--- config.mk ---
export PLATFORM = ihp-sg13g2
export DESIGN_NAME = frame_sequencer
export DESIGN_NICKNAME = d
export VERILOG_FILES = /design/src/rtl/frame_seq_pkg.sv /design/src/rtl/frame_rate_timer.sv /design/src/rtl/frame_sequencer.sv
export SDC_FILE = /design/constraint.sdc
export NUM_CORES = 1
export LEC_CHECK = 0
export ABC_AREA = 1
export BUFFER_PORTS_ARGS = -buffer_cell sg13g2_buf_1
export CORE_ASPECT_RATIO = 2
export CORE_MARGIN = 18
export CORE_UTILIZATION = 56
export CTS_BUF_LIST = sg13g2_buf_8
export DETAILED_ROUTE_END_ITERATION = 8
export MAX_ROUTING_LAYER = Metal4
export PLACE_DENSITY = 0.89
export SYNTH_ARGS = -nofsm -noshare
export SYNTH_HDL_FRONTEND = slang
export SYNTH_SLANG_ARGS = --single-unit
--- constraint.sdc ---
create_clock -name pclk -period 4.43 [get_ports pclk]
set_clock_uncertainty 0.1 [all_clocks]
set_input_delay 0 -clock pclk [delete_from_list [all_inputs] [get_ports pclk]]
set_output_delay 0 -clock pclk [all_outputs]
set_load 0.01 [all_outputs]
--- src/rtl/frame_seq_pkg.sv ---
// Shared types for the frame sequencer: playback mode and speed codes,
// controller state encoding and ping-pong direction values.
package frame_seq_pkg;

    typedef enum logic [1:0] {
        MODE_LOOP_FWD  = 2'b00,
        MODE_LOOP_REV  = 2'b01,
        MODE_PING_PONG = 2'b10,
        MODE_ONE_SHOT  = 2'b11
    } mode_e;

    typedef enum logic [1:0] {
        SPEED_1X      = 2'b00,
        SPEED_2X      = 2'b01,
        SPEED_HALF    = 2'b10,
        SPEED_QUARTER = 2'b11
    } speed_e;

    typedef enum logic [1:0] {
        S_PAUSE = 2'b00,
        S_PLAY  = 2'b01,
        S_DONE  = 2'b10
    } state_e;

    localparam logic DIR_FWD = 1'b0;
    localparam logic DIR_REV = 1'b1;

endpackage

--- src/rtl/frame_rate_timer.sv ---
// Frame-rate timer: counts pclk cycles while enabled and pulses o_expire when
// the speed-selected limit is reached; holds its count while disabled.
module frame_rate_timer
    import frame_seq_pkg::*;
#(
    parameter int CLK_HZ = 50_000_000,
    parameter int FPS    = 12
) (
    input  logic       clk,
    input  logic       rst_n,
    input  logic       i_en,
    input  logic [1:0] i_speed,
    output logic       o_expire
);

    localparam int PERIOD = CLK_HZ / FPS;
    localparam int HALF   = (PERIOD / 2 > 0) ? PERIOD / 2 : 1;
    localparam int TW     = $clog2(4 * PERIOD);

    logic [TW-1:0] r_timer;
    logic [TW-1:0] w_last;

    always_comb begin
        // NOTE: default before the case so no path leaves w_last unassigned (no latch).
        w_last = TW'(PERIOD - 1);
        case (speed_e'(i_speed))
            SPEED_1X:      w_last = TW'(PERIOD - 1);
            SPEED_2X:      w_last = TW'(HALF - 1);
            SPEED_HALF:    w_last = TW'(2 * PERIOD - 1);
            SPEED_QUARTER: w_last = TW'(4 * PERIOD - 1);
        endcase
    end

    // A >= compare lets a speed change to a shorter limit expire at once.
    assign o_expire = i_en && (r_timer >= w_last);

    always_ff @(posedge clk or negedge rst_n) begin
        if (!rst_n) begin
            r_timer <= '0;
        end else if (o_expire) begin
            r_timer <= '0;
        end else if (i_en) begin
            r_timer <= r_timer + 1'b1;
        end
    end

endmodule

--- src/rtl/frame_sequencer.sv ---
// Frame-sequencing controller: play/pause/step FSM, mode-dependent next frame,
// tear-free commit on the ven falling edge. FRAME_SEQ_PIXREG_EN registers rdata.
module frame_sequencer
    import frame_seq_pkg::*;
#(
    parameter int NUM_FRAMES = 10,
    parameter int DW         = 12,
    parameter int CLK_HZ     = 50_000_000,
    parameter int FPS        = 12,
    parameter int IDX_W      = $clog2(NUM_FRAMES)
) (
    input  logic                     pclk,
    input  logic                     rstn,
    input  logic                     play,
    input  logic                     step,
    input  logic [1:0]               mode,
    input  logic [1:0]               speed,
    input  logic                     ven,
    input  logic [NUM_FRAMES*DW-1:0] frame_data,
    output logic [DW-1:0]            rdata,
    output logic [IDX_W-1:0]         frame_idx,
    output logic                     frame_tick,
    output logic                     done
);

    localparam logic [IDX_W-1:0] LAST_IDX = IDX_W'(NUM_FRAMES - 1);

    state_e           r_state;
    logic [IDX_W-1:0] r_frame_idx;
    logic             r_tick;
    logic             r_done;
    logic             r_pending;
    logic             r_dir;
    logic             r_play_q;
    logic             r_step_q;
    logic             r_ven_q;
    logic [1:0]       r_mode_q;

    mode_e            w_mode;
    logic             w_expire;
    logic             w_timer_en;
    logic             w_play_rise;
    logic             w_step_rise;
    logic             w_commit;
    logic             w_set_pending;
    logic             w_pp_enter;
    logic             w_dir_eff;
    logic             w_next_dir;
    logic [IDX_W-1:0] w_next;
    logic [DW-1:0]    w_pix;

    assign w_mode        = mode_e'(mode);
    assign w_timer_en    = (r_state == S_PLAY);
    assign w_play_rise   = play && !r_play_q;
    assign w_step_rise   = step && !r_step_q;
    assign w_commit      = r_pending && r_ven_q && !ven;
    assign w_set_pending = (r_state == S_PLAY && w_expire) ||
                           (r_state == S_PAUSE && w_step_rise);
    assign w_pp_enter    = (w_mode == MODE_PING_PONG) && (r_mode_q != MODE_PING_PONG);
    assign w_dir_eff     = w_pp_enter ? DIR_FWD : r_dir;

    frame_rate_timer #(
        .CLK_HZ (CLK_HZ),
        .FPS    (FPS)
    ) u_timer (
        .clk      (pclk),
        .rst_n    (rstn),
        .i_en     (w_timer_en),
        .i_speed  (speed),
        .o_expire (w_expire)
    );

    always_comb begin
        w_next     = r_frame_idx;
        w_next_dir = w_dir_eff;
        case (w_mode)
            MODE_LOOP_FWD: w_next = (r_frame_idx == LAST_IDX) ? '0 : r_frame_idx + 1'b1;
            MODE_LOOP_REV: w_next = (r_frame_idx == '0) ? LAST_IDX : r_frame_idx - 1'b1;
            MODE_PING_PONG: begin
                // Turning at an end frame moves straight to its neighbour, so ends never repeat.
                if (w_dir_eff == DIR_FWD) begin
                    if (r_frame_idx == LAST_IDX) begin
                        w_next     = r_frame_idx - 1'b1;
                        w_next_dir = DIR_REV;
                    end else begin
                        w_next = r_frame_idx + 1'b1;
                    end
                end else begin
                    if (r_frame_idx == '0) begin
                        w_next     = r_frame_idx + 1'b1;
                        w_next_dir = DIR_FWD;
                    end else begin
                        w_next = r_frame_idx - 1'b1;
                    end
                end
            end
            MODE_ONE_SHOT: if (r_frame_idx != LAST_IDX) w_next = r_frame_idx + 1'b1;
        endcase
    end

    // NOTE: every register here uses <= so all updates see pre-edge values.
    always_ff @(posedge pclk or negedge rstn) begin
        if (!rstn) begin
            r_state     <= S_PAUSE;
            r_frame_idx <= '0;
            r_tick      <= 1'b0;
            r_done      <= 1'b0;
            r_pending   <= 1'b0;
            r_dir       <= DIR_FWD;
            r_play_q    <= 1'b0;
            r_step_q    <= 1'b0;
            r_ven_q     <= 1'b0;
            r_mode_q    <= MODE_LOOP_FWD;
        end else begin
            r_play_q <= play;
            r_step_q <= step;
            r_ven_q  <= ven;
            r_mode_q <= mode;
            r_tick   <= 1'b0;

            if (w_pp_enter) r_dir <= DIR_FWD;

            if (w_commit) begin
                r_frame_idx <= w_next;
                r_tick      <= (w_next != r_frame_idx);
                if (w_mode == MODE_PING_PONG) r_dir <= w_next_dir;
            end

            // A new request in the commit cycle survives as the next pending advance.
            if (w_set_pending)  r_pending <= 1'b1;
            else if (w_commit)  r_pending <= 1'b0;

            case (r_state)
                S_PAUSE: if (play) r_state <= S_PLAY;
                S_PLAY: begin
                    if (!play) begin
                        r_state <= S_PAUSE;
                    end else if (w_commit && w_mode == MODE_ONE_SHOT && w_next == LAST_IDX) begin
                        r_state   <= S_DONE;
                        r_done    <= 1'b1;
                        r_pending <= 1'b0;
                    end
                end
                S_DONE: begin
                    if (w_play_rise) begin
                        r_state     <= S_PLAY;
                        r_done      <= 1'b0;
                        r_frame_idx <= '0;
                        r_tick      <= (r_frame_idx != '0);
                        r_pending   <= 1'b0;
                    end else if (w_mode != MODE_ONE_SHOT) begin
                        r_state <= S_PAUSE;
                        r_done  <= 1'b0;
                    end
                end
                default: r_state <= S_PAUSE;
            endcase
        end
    end

    // Out-of-range indices fall through to frame 0.
    always_comb begin
        w_pix = frame_data[DW-1:0];
        for (int k = 1; k < NUM_FRAMES; k++) begin
            if (r_frame_idx == IDX_W'(k)) w_pix = frame_data[k*DW +: DW];
        end
    end

`ifdef FRAME_SEQ_PIXREG_EN
    logic [DW-1:0] r_rdata;

    always_ff @(posedge pclk or negedge rstn) begin
        if (!rstn) r_rdata <= '0;
        else       r_rdata <= w_pix;
    end

    assign rdata = r_rdata;
`else
    assign rdata = w_pix;
`endif

    assign frame_idx  = r_frame_idx;
    assign frame_tick = r_tick;
    assign done       = r_done;

endmodule

Yosys cells after proc, flatten, opt, wreduce, memory -nomap -nowiden
Index checks and enable logic that the tools add are counted.
- reductions and logical operators: 23
- multiplexer cells: 48
- $lt $le $gt $ge: 1
- equality and inequality tests: 27
- add/sub/neg operators: 3
- operator list (operator ; count):
    $mux W12 ; 9
    $pmux W24 S4 ; 1
    $mux W24 ; 2
    $mux W4 ; 9
    $add A24 B1 Y24 const B ; 1
    $ge A24 B24 Y1 ; 1
    $mux W1 ; 18
    $eq A4 B3 Y1 const B ; 4
    $pmux W4 S4 ; 1
    $eq A4 B4 Y1 const B ; 3
    $eq A2 B2 Y1 const B ; 5
    $logic_and A1 B1 Y1 ; 10
    $mux W2 ; 5
    $ne A2 B2 Y1 const B ; 5
    $eq A4 B2 Y1 const B ; 2
    $eq A2 B1 Y1 const B ; 3
    $logic_not A2 Y1 ; 3
    $ne A3 B3 Y1 const B ; 2
    $pmux W2 S3 ; 1
    $add A4 B1 Y4 const B ; 1
    $eq A4 B1 Y1 const B ; 1
    $logic_not A4 Y1 ; 1
    $ne A4 B4 Y1 ; 1
    $ne A4 B4 Y1 const B ; 1
    other kinds (8) ; 12
- word-level logic and storage cells: 113
- bits in registers: 39
- output and inout bits: 18

Depth between registers and ports, before layout
Gate-level depths: netlist of the first run.
- word-level depth: 10
- gate-level depth with buffers: 18
- mapped depth without buffers: 17

Hierarchy
A second synthesis of the first run with hierarchy kept.
- cell total of the unflattened synthesis: 609
- area, all modules: 6558.7 sq um
- by module, submodules not included (module ; cells each ; area an instance (sq um) ; seq. area each (sq um) ; instances):
    frame_sequencer ; 404 ; 3875.3 ; 734.8 ; 1
    frame_rate_timer ; 205 ; 2683.4 ; 1175.7 ; 1

Worst setup path after synthesis of the first run
OpenSTA, ideal clock, no wires.
- kind: flip-flop to flip-flop
- start point: reg r_state[1]
- end point: reg u_timer.r_timer[22]
- stages on the path, launching flop included: 13
- arrival: 1527 ps
- path slack: 2684 ps
- path buffers: 0
- data required time: 4211 ps
- cell sequence: dfrbpq_1 -> inv_8 -> nand2_2 -> nor2_2 -> nand4_1 -> nor3_2 -> nand4_1 -> nor2_2 -> nand4_1 -> nor2b_2 -> nand2_1 -> nand2_1 -> nor2b_2
- longest elaborated chain between the ends: 3
- ends and longest elaborated chain (what ; line ; source):
    from (decl) ; frame_sequencer.sv:28 ; state_e r_state;
    from (signal assigned) ; frame_sequencer.sv:104 ; r_state <= S_PAUSE;
    from (signal assigned) ; frame_sequencer.sv:134 ; S_PAUSE: if (play) r_state <= S_PLAY;
    from (signal assigned) ; frame_sequencer.sv:137 ; r_state <= S_PAUSE;
    $eq A2 B1 Y1 (*) ; frame_sequencer.sv:53 ; assign w_timer_en = (r_state == S_PLAY);
    $logic_and A1 B1 Y1 ; frame_rate_timer.sv:35 ; assign o_expire = i_en && (r_timer >= w_last);
    $mux W24 or $reduce_bool A2 Y1 (tied branches) ; -- ;
    to (signal assigned) ; frame_rate_timer.sv:43 ; r_timer <= r_timer + 1'b1;
    to (decl) ; frame_rate_timer.sv:20 ; logic [TW-1:0] r_timer;
Mark *: on every way between the ends. The rest lies on a longest branch, timed or not.
A chain may end at the register's enable or synchronous reset.

Final worst setup path of the first run
Ends and elaborated chain as after synthesis.

==> results of run 1 <==
layer usage:
| layer | wire length, µm | part of all wire (%) | vias up |
|---|---|---|---|
| Metal3 | 5740 | 35 | 247 |
| Metal1 | - | - | 2111 |
| Metal5 | 0 | 0 | - |
| Metal2 | 9110 | 55 | 1900 |
| Metal4 | 1690 | 10 | 0 |
cell usage after synthesis, drive strengths merged:
cell and number:
nand2 90, o21ai 87, a21oi 64, inv 58, nor2 46, dfrbpq 39, nand3 38, buf 31
nor2b 20, nor3 14, a22oi 8, xnor2 7, nand4 6, nand2b 5, nand3b 4, and2 3
nor4 2, xor2 2, a21o 1, and3 1
layout make-up:
| type | count | area share [%] |
|---|---|---|
| multi-input cells | 398 | 47.6 |
| flip-flops and latches | 39 | 26.0 |
| repair buffers | 184 | 18.9 |
| inverters | 58 | 4.47 |
| clock buffers | 9 | 2.89 |
| clock inverters | 1 | 0.0741 |
cells by family after synthesis:
kind of cell	after synthesis	share of synthesized area (%)
simple gates	229	31.8
xor+xnor	9	2.19
buf+inv	89	9.29
compound gates	160	24.7
flops	39	32.1
cell usage in the layout, fill, tap and decap left out, drive strengths merged:
| cell | Yosys | layout |
|---|---|---|
| dfrbpq | 39 | 39 |
| nor4 | 2 | 2 |
| nand3b | 4 | 4 |
| buf | 31 | 187 |
| o21ai | 87 | 87 |
| nor2 | 46 | 46 |
| nand2b | 5 | 5 |
| nor2b | 20 | 20 |
| nand2 | 90 | 90 |
| nand4 | 6 | 6 |
| nand3 | 38 | 38 |
| xor2 | 2 | 2 |
| a21o | 1 | 1 |
| and2 | 3 | 3 |
| and3 | 1 | 1 |
| xnor2 | 7 | 7 |
| a22oi | 8 | 8 |
| nor3 | 14 | 14 |
| a21oi | 64 | 64 |
| inv | 58 | 59 |
| dlygate4sd3 | 0 | 6 |
sequential cells by signal, indices dropped and copies added (netlist names):
signal and count:
u_timer.r_timer 24, frame_idx 4, r_mode_q 2, r_state 2, done 1, frame_tick 1
r_dir 1, r_pending 1, r_play_q 1, r_step_q 1, r_ven_q 1
how the worst max path moves through the flow:
stage,from,end,slack [ns],cells after the start
floorplan,r_state[1],u_timer.r_timer[22],2.68,12
global placement,r_state[1],u_timer.r_timer[22],2.46,12
detailed placement,r_state[1],u_timer.r_timer[22],2.37,12
CTS,r_state[1],u_timer.r_timer[22],2.33,12
global route,r_state[1],u_timer.r_timer[22],2.09,12
finish,r_state[1],u_timer.r_timer[22],2.31,12
metrics by stage:
stage / worst slack [ns] / hold WS, ns / cells
4_1_cts: 2.33 / 0.117 / 689
5_1_grt: 2.09 / 0.133 / 689
2_1_floorplan: 2.68 / -0.0678 / 526
3_3_place_gp: 2.46 / -0.00416 / 673
6_report: 2.31 / 0.119 / 689
3_5_place_dp: 2.37 / 0.00189 / 673
power groups by stage:
| stage | clock (mW) | sequential (mW) | combinational, mW |
|---|---|---|---|
| detailed placement | 0 | 0.712 | 0.830 |
| global placement | 0 | 0.706 | 0.805 |
| floorplan | 0 | 0.688 | 0.571 |
| finish | 0.240 | 0.711 | 0.845 |
| global route | 0.254 | 0.723 | 0.940 |
| CTS | 0.242 | 0.710 | 0.837 |
worst reg2reg max path: cells and delay by family, from the launching register on:
kind	cells	stage delay, ns
simple gates	11	1.63
flops	1	0.22
buf+inv	1	0.04
==> impl_results.md, run 1 <==
- Chip height: 182 µm
- Fmax achieved: 472 MHz
- Post-synthesis instance area: 0.00596 mm²
- Post-route minimum period: 2.12 ns
- Clock transition at the registers of the reported paths: 0.03 ns
- Number of optimization iterations in the first detailed-route pass: 5
- Launch point of the worst hold path: frame_data[114]
- Post-DP Area: 0.00703 mm²
- Worst Path Buf+Inv: 1
- Portion of total power attributed to the clock network: 13.3%
- Global-route wire length before repair: 25700 µm
- Share of the yosys chip area belonging to registers: 32.1%
- Largest delay share family, worst path: simple AND/OR/NAND/NOR gates
- Switching power: 0.685 mW
- Clk Latency, worst-skew pair: 0.17 ns
- GR Util Metal2: 35.6%
- Per-cell via count in the routed design: between 6 and 7
- Placer Congestion: 0.786
- Terminating pin of the worst hold path: rdata[6]
- Arr. time, crit path: 2.06 ns
- Starting density of the core: 57.2%
- WP data required: 4.37 ns
- Transition at the pin with the smallest max-transition slack: ~0.31 ns
- Via count of the first global-routing pass: 3817
- Setup Fix Bufs, Post-CTS: 0
- Number of different library cells in the post-synthesis netlist: 25
- Final Max Slew Viols: 0
- Element type at the critical path start: flop
- Maximum net fanout on the critical path: 6
- Metal4 global-route usage: 1.07%
- Core region area: 0.0104 mm²
- Area growth syn-to-layout: 23.2%
- Total power density per cell area: 245 mW/mm²
- CTS root buffer: buf_8
- Largest net degree at the start of global routing: 9
- Kind of end point of the critical path: flop
- Sink count of the clock tree: 39
- Dominant cell type by count on the critical path: nand4_1
- Biggest area consumer among synthesized cells: dfrbpq_1
- Worst Hold Class: in -> out
- Metal3 track demand over resource: 13.1%
- Sequential fraction of design power: 39.6%
- Share of the synthesized area in the top cell type: between 30% and 40%
- Number of endpoints with negative hold slack in the final report: 0
- Count of antenna diodes in the layout: 0
- Ordered cell list for the critical path: inv_8 > nand2_2 > nor2_2 > nand4_1 > nor3_2 > nand4_1 > nor2_2 > nand4_1 > nor2b_2 > nand2_1 > nand2_1 > nor2b_2
- Gate count after technology mapping: between 500 and 600
- Share of final-layout standard cells stronger than drive strength 1: under 10%
- Number of setup violations in the final report: 0
- Internal power component: ~1.1 mW
- Mean instance size in the synthesized netlist: 11.3 µm²
- Tap cell count: 0
- Net switching share of the total power: between 30% and 40%
- Slowest stage cell on the critical path: nand4_1
- Syn Nets: 655
- Relative slew slack: 87.5%
- Area of the die: 0.0198 mm²
- Unrepaired setup endpoints after global routing: no
- Worst R2R Start: r_state[1]
- Number of nets in the finished design: 819
- Number of levels the H-tree was split into: 3
- End of the worst register-to-register path: u_timer.r_timer[22]
- Multi-input gate area in the final layout: 0.00350 mm²
- Number of fill cells in the layout: between 500 and 600
- Ratio of final minimum period to clock period: 47.8%
- Setup Crit Path Kind: reg -> reg
- Worst setup slack for register-to-register paths: around 2.3 ns
- Number of antenna violations at the first check in global routing: 0
- DR vias: 4258
- Max-cap violation count: 0
- Gate power share: 47.0%
- Reported leakage power: 222 nW
- Remaining number of nets flagged by the antenna check after routing: 0
- Overall fraction of global-route tracks in use: 16.2%
- Total half-perimeter wirelength after legalization and detailed placement: 14200 µm
- Power after layout: 1.80 mW
- IO Count: approximately 150
- Busiest layer in global routing: Metal2
- Area taken by flip-flops and latches: 0.00191 mm²
- Outcome: finished clean
- Die width: 109 µm
- Final standard cell area without fillers: about 0.0073 mm²
- Per-cell routed wire length: 24.0 µm
- CTS Buffer Depth: 2
- Synth area leaders: dfrbpq_1, o21ai_1, nand2_1
- Utilization after layout: between 70% and 80%
- CTS tree: done
- Number of synthesized register bits: 39
- Initial detailed-routing violation count: 351
- Hold depth: 4
- Hold buffers post-CTS: 6
- GRT overflow: 0
- Number of buffers created by CTS: 9
- Final routed DRC violation total: 0
- FP Rows: 38
- Stage delay of the slowest cell on the critical path: 0.23 ns
- Number of warnings issued by yosys: 1
- Drt total wl: roughly 17000 µm
- Count of cells resized by post-cts repair: 0
- Input/output buffers: 146
- Worst r2r path cells: 12
- IR drop worst, VDD: around 2500 µV
- Max-fanout violation count: 0
- Setup TNS: 0 ns
Power figures use the tool's default switching activity.
==> run 2: changes to the inputs <==
Settings changed: CORE_UTILIZATION 56 to 52, PLACE_DENSITY 0.89 to 0.83.
Clock period 4.43 ns to 2 ns, I/O delays scaled along.
==> run 2 against run 1 <==
- worst setup slack worse by 2.2 ns
- combinational power grew 130%
- fmax is 15% higher
- global-route usage down 1.2 points
- first-iteration DRC count is 16% lower
- final cell count up 2.6%
- register-to-register slack got worse by 2.2 ns
- clock power is 120% higher
- critical endpoint unchanged
- largest cell class unchanged
==> impl_results.md, run 2 (synthesis gave the netlist of run 1 again) <==
- Ratio of final minimum period to clock period: approximately 90%
- Number of nets in the finished design: 837
- FP Rows: 39
- Initial detailed-routing violation count: 294
- Length of routed wiring on Metal2: approximately 9200 µm
- Starting density of the core: 53.7%
- Share of final-layout standard cells stronger than drive strength 1: 3.96%
- Number of antenna violations at the first check in global routing: 0
- Flip-flop count of the largest register after layout: 24
- WP data required: 1.95 ns
- Reported leakage power: 251 nW
- Number of setup violations in the final report: 0
- Worst slack after detailed placement: 0.153 ns
- Element type at the critical path start: flop
- Maximum net fanout on the critical path: 6
- Largest net degree at the start of global routing: 9
- Filler-free cell count of the finished design: 707
- CTS Buffer Depth: 2
- Multi-input gate area in the final layout: 0.00352 mm²
- Count of antenna diodes in the layout: 0
- Area of the die: ~0.021 mm²
- Most common cell after layout, fill and taps aside: buf_1
- IR drop worst, VDD: ~6500 µV
- Final worst-path setup slack: 0.155 ns
- Per-cell routed wire length: between 20 and 25 µm
- IO Count: 147
- CTS tree: done
- Number of endpoints with negative hold slack in the final report: 0
- Drt total wl: between 15000 and 20000 µm
- Max-cap violation count: 0
- Placer Congestion: 0.666
- Area growth syn-to-layout: 25.9%
- Fmax achieved: 542 MHz
- Top register by number of flip-flops: u_timer.r_timer
- Sink count of the clock tree: 39
- Total power density per cell area: around 540 mW/mm²
- Highest-count cells in the layout ignoring fill and taps: buf_1, nand2_1, o21ai_1
- DR vias: 4244
- Number of levels the H-tree was split into: 3
- Arr. time, crit path: between 1.5 and 2 ns
- Number of buffers created by CTS: 9
- Outcome: finished clean
- Transition at the pin with the smallest max-transition slack: 0.291 ns
- Max-fanout violation count: 0
- Number of fill cells in the layout: 644
- Overall fraction of global-route tracks in use: 15.0%
- Die width: 112 µm
- Core region area: 0.0111 mm²
- Post-route minimum period: 1.84 ns
- Metal4 Routed Length: 1300 µm
- Clk Latency, worst-skew pair: 0.17 ns
- Remaining number of nets flagged by the antenna check after routing: 0
- CTS root buffer: buf_8
- Kind of end point of the critical path: flop
- Clock transition at the registers of the reported paths: 0.03 ns
- Area taken by flip-flops and latches: between 0.0015 and 0.002 mm²
- Worst Hold Class: in -> async
- Post-placement cell count: between 600 and 700
- Setup Crit Path Kind: reg -> reg
- Utilization after layout: 67.6%
- Number of optimization iterations in the first detailed-route pass: 4
- Detailed-routed wire length on Metal3: 6030 µm
- GRT overflow: 0
- Global-route wire length before repair: roughly 25000 µm
- Per-cell via count in the routed design: 6.00
- Tap cell count: 0
- Final Max Slew Viols: 0
- Relative slew slack: 88.4%
- Input/output buffers: 146
- Via count of the first global-routing pass: 3812
- Chip height: approximately 190 µm
- Final routed DRC violation total: 0
- Setup TNS: 0 ns
- Power after layout: 4.03 mW
- Total half-perimeter wirelength after legalization and detailed placement: 14400 µm
run 2: changes by cell type in the layout (fill, tap and decap cells not counted), sizes merged:
cell and change:
buf +19, dlygate4sd3 -1
run 2: repair_timing:
item                       4_1_cts  5_1_grt
resized for setup                0        9
setup endpoints to repair        0       15
hold buffers                     5        0
setup buffers                    0        5
hold endpoints to repair         6        0
run 2: where the power goes:
| group | total (mW) | internal, mW | switching, mW |
|---|---|---|---|
| registers | 1.58 | 1.41 | 0.167 |
| logic | 1.92 | 0.754 | 1.17 |
| clock network | 0.534 | 0.331 | 0.203 |
| total | 4.03 | 2.50 | 1.54 |
run 2: worst max-delay path, stage by stage, from the launching register on:
cell and delay, ns:
dfrbpq_1 0.23, inv_8 0.04, nand2_2 0.09, nor2_2 0.12, nand4_1 0.16, nor3_2 0.13, nand4_1 0.18, nor2_2 0.09
nand4_1 0.19, nor2b_2 0.15, nand2_1 0.10, nand2_1 0.05, nor2b_2 0.09
run 2: final timing paths:
kind                                             to  cells after the start  slack (ns)            start
max in group asynchronous              frame_idx[2]                      3        1.26             rstn
worst min-delay path            u_timer.r_timer[14]                      1        0.01             rstn
min in group pclk                          rdata[2]                      4        0.12  frame_data[110]
worst min register to register                 done                      2        0.21             done
worst max-delay path            u_timer.r_timer[22]                     12        0.16       r_state[1]
worst max register to register  u_timer.r_timer[22]                     12        0.16       r_state[1]
run 2: stage by stage:
| stage | hold WS (ns) | area [µm²] |
|---|---|---|
| floorplan | -0.0678 | 5960 |
| global placement | -0.00652 | 7130 |
| detailed placement | -0.000279 | 7130 |
| CTS | 0.0276 | 7430 |
| global route | 0.0318 | 7510 |
| finish | 0.0131 | 7510 |
run 2: cell type report:
cell class              count  area share [%]
clock buffers               9            2.83
clock inverters             1          0.0725
inverters                  58            4.40
multi-input cells         398            46.8
flip-flops and latches     39            25.5
repair buffers            202            20.4
run 2: layer usage:
layer / up-vias / part of all wire (%) / GRT usage (%)
Metal1: 2147 / - / -
Metal2: 1895 / 56 / 32.8
Metal3: 202 / 36 / 12.6
Metal4: 0 / 7.8 / 0.199
Metal5: - / 0 / -
==> run 3: changes to the inputs <==
Settings changed: BUFFER_PORTS_ARGS -buffer_cell sg13g2_buf_1 to not set, CORE_UTILIZATION 52 to 60, DONT_BUFFER_PORTS set to 1, PLACE_DENSITY 0.83 to 0.77, SLEW_MARGIN set to 20.
==> run 3 against run 2 <==
- combinational power shrank 14%
- count of clock-buffer cells in the layout stayed put
- clock power shrank 0.7%
- sequential power is essentially flat
- critical path depth fell by 2
==> impl_results.md, run 3 (synthesis gave the netlist of run 1 again) <==
- Chip height: approximately 180 µm
- Number of levels the H-tree was split into: 3
- Max-cap violation count: 0
- Worst Hold Class: in -> out
- Most common cell after layout, fill and taps aside: nand2_1
- Relative slew slack: about 90%
- Max-fanout violation count: 0
- Busiest layer in global routing: Metal2
- Area growth syn-to-layout: 8.10%
- Clk Latency, worst-skew pair: roughly 0.17 ns
- Top register by number of flip-flops: u_timer.r_timer
- Flip-flop count of the largest register after layout: 24
- Die width: 106 µm
- Worst setup slack for register-to-register paths: 0.19 ns
- Tap cell count: 0
- IR drop worst, VDD: 5440 µV
- WP data required: 1.90 ns
- Drt total wl: 15100 µm
- DR vias: 3684
- Via count of the first global-routing pass: 3154
- Number of fill cells in the layout: slightly below 600
- Largest net degree at the start of global routing: 40
- Ratio of final minimum period to clock period: 90.9%
- Number of antenna violations at the first check in global routing: 0
- Core region area: 0.00980 mm²
- FP Rows: 37
- Highest-count cells in the layout ignoring fill and taps: nand2_1, o21ai_1, a21oi_1
- Worst hold margin: ~0.011 ns
- Unrepaired setup endpoints after global routing: no
- GRT overflow: 0
- Per-cell via count in the routed design: 6.56
- Clock transition at the registers of the reported paths: 0.03 ns
- Arr. time, crit path: 1.72 ns
- Setup TNS: 0 ns
- Area of the die: approximately 0.019 mm²
- CTS tree: done
- Setup Crit Path Kind: reg -> out
- Power after layout: about 3.8 mW
- Input/output buffers: 0
- Remaining number of nets flagged by the antenna check after routing: 0
- CTS root buffer: buf_8
- Number of optimization iterations in the first detailed-route pass: 4
- Transition at the pin with the smallest max-transition slack: about 0.26 ns
- Final routed DRC violation total: 0
- Kind of end point of the critical path: output port
- Number of buffers created by CTS: 9
- Sink count of the clock tree: 39
- Starting density of the core: around three fifths
- Per-cell routed wire length: 26.9 µm
- Total half-perimeter wirelength after legalization and detailed placement: 12500 µm
- Number of nets in the finished design: 692
- Placer Congestion: 0.563
- CTS Buffer Depth: 2
- Metal3 track demand over resource: 11.4%
- Initial detailed-routing violation count: ~410
- Outcome: finished clean
- Count of antenna diodes in the layout: 0
- Metal4 global-route usage: less than 1%
- Post-route minimum period: 1.82 ns
- Fmax achieved: between 500 and 600 MHz
- Share of final-layout standard cells stronger than drive strength 1: about 4.3%
- Reported leakage power: 227 nW
- Maximum net fanout on the critical path: 7
- Element type at the critical path start: flop
- GR Util Metal2: between 30% and 40%
- Final Max Slew Viols: 0
- Total power density per cell area: between 500 and 600 mW/mm²
- Number of setup violations in the final report: 0
- IO Count: 147
- Overall fraction of global-route tracks in use: between 10% and 20%
- Global-route wire length before repair: 21900 µm
- Number of endpoints with negative hold slack in the final report: 0
-- run 3: worst max-delay path, cell delays in order, from the launching register on --
cell      delay [ns]
dfrbpq_1        0.29
inv_1           0.12
nor2_1          0.07
inv_1           0.07
nor2_1          0.23
inv_1           0.18
buf_1           0.16
o21ai_1         0.11
a21oi_1         0.06
nor2b_1         0.11
o21ai_1         0.13
-- run 3: layer usage --
metal | share of wire, % | wire, µm
Metal3 | 34 | 5070
Metal2 | 60 | 9060
Metal5 | 0 | 0
Metal4 | 6.5 | 975
-- run 3: final cells by class --
class	instances	area [µm²]	area share, %
flip-flops and latches	39	1910	29.7
clock inverters	1	5.44	0.0845
inverters	58	328	5.10
repair buffers	57	483	7.49
clock buffers	9	212	3.29
multi-input cells	398	3500	54.4
-- run 3: metrics by stage --
| step | setup slack [ns] | cell area [µm²] | utilization [%] | cells |
|---|---|---|---|---|
| after floorplan | 0.254 | 5960 | - | 526 |
| after global placement | 0.264 | 6040 | 61.6 | 537 |
| after detailed placement | 0.188 | 6040 | 61.6 | 537 |
| after CTS | 0.0556 | 6360 | 64.9 | 553 |
| after global routing | 0.00345 | 6440 | 65.7 | 562 |
| final | 0.182 | 6440 | 65.7 | 562 |
-- run 3: path summary, 6_finish.rpt --
kind                                    start  cells after the start             endpoint
setup / recovery                 frame_idx[2]                     10            rdata[11]
setup reg to reg           u_timer.r_timer[0]                     12  u_timer.r_timer[22]
hold reg to reg            u_timer.r_timer[4]                      2   u_timer.r_timer[4]
hold / removal                frame_data[116]                      2             rdata[8]
max in group asynchronous                rstn                      3   u_timer.r_timer[6]
min in group asynchronous                rstn                      2   u_timer.r_timer[1]
-- run 3: where the power goes --
part	switching [mW]	total, mW	internal [mW]
registers	0.185	1.60	1.41
clock network	0.199	0.530	0.331
logic	1.04	1.66	0.622
-- run 3: timing repair --
action                                 CTS  global route
setup buffers                            0             3
hold buffers                             6             0
setup endpoints to repair                0            13
endpoints found under the hold margin   49             0
resized for setup                        0             4
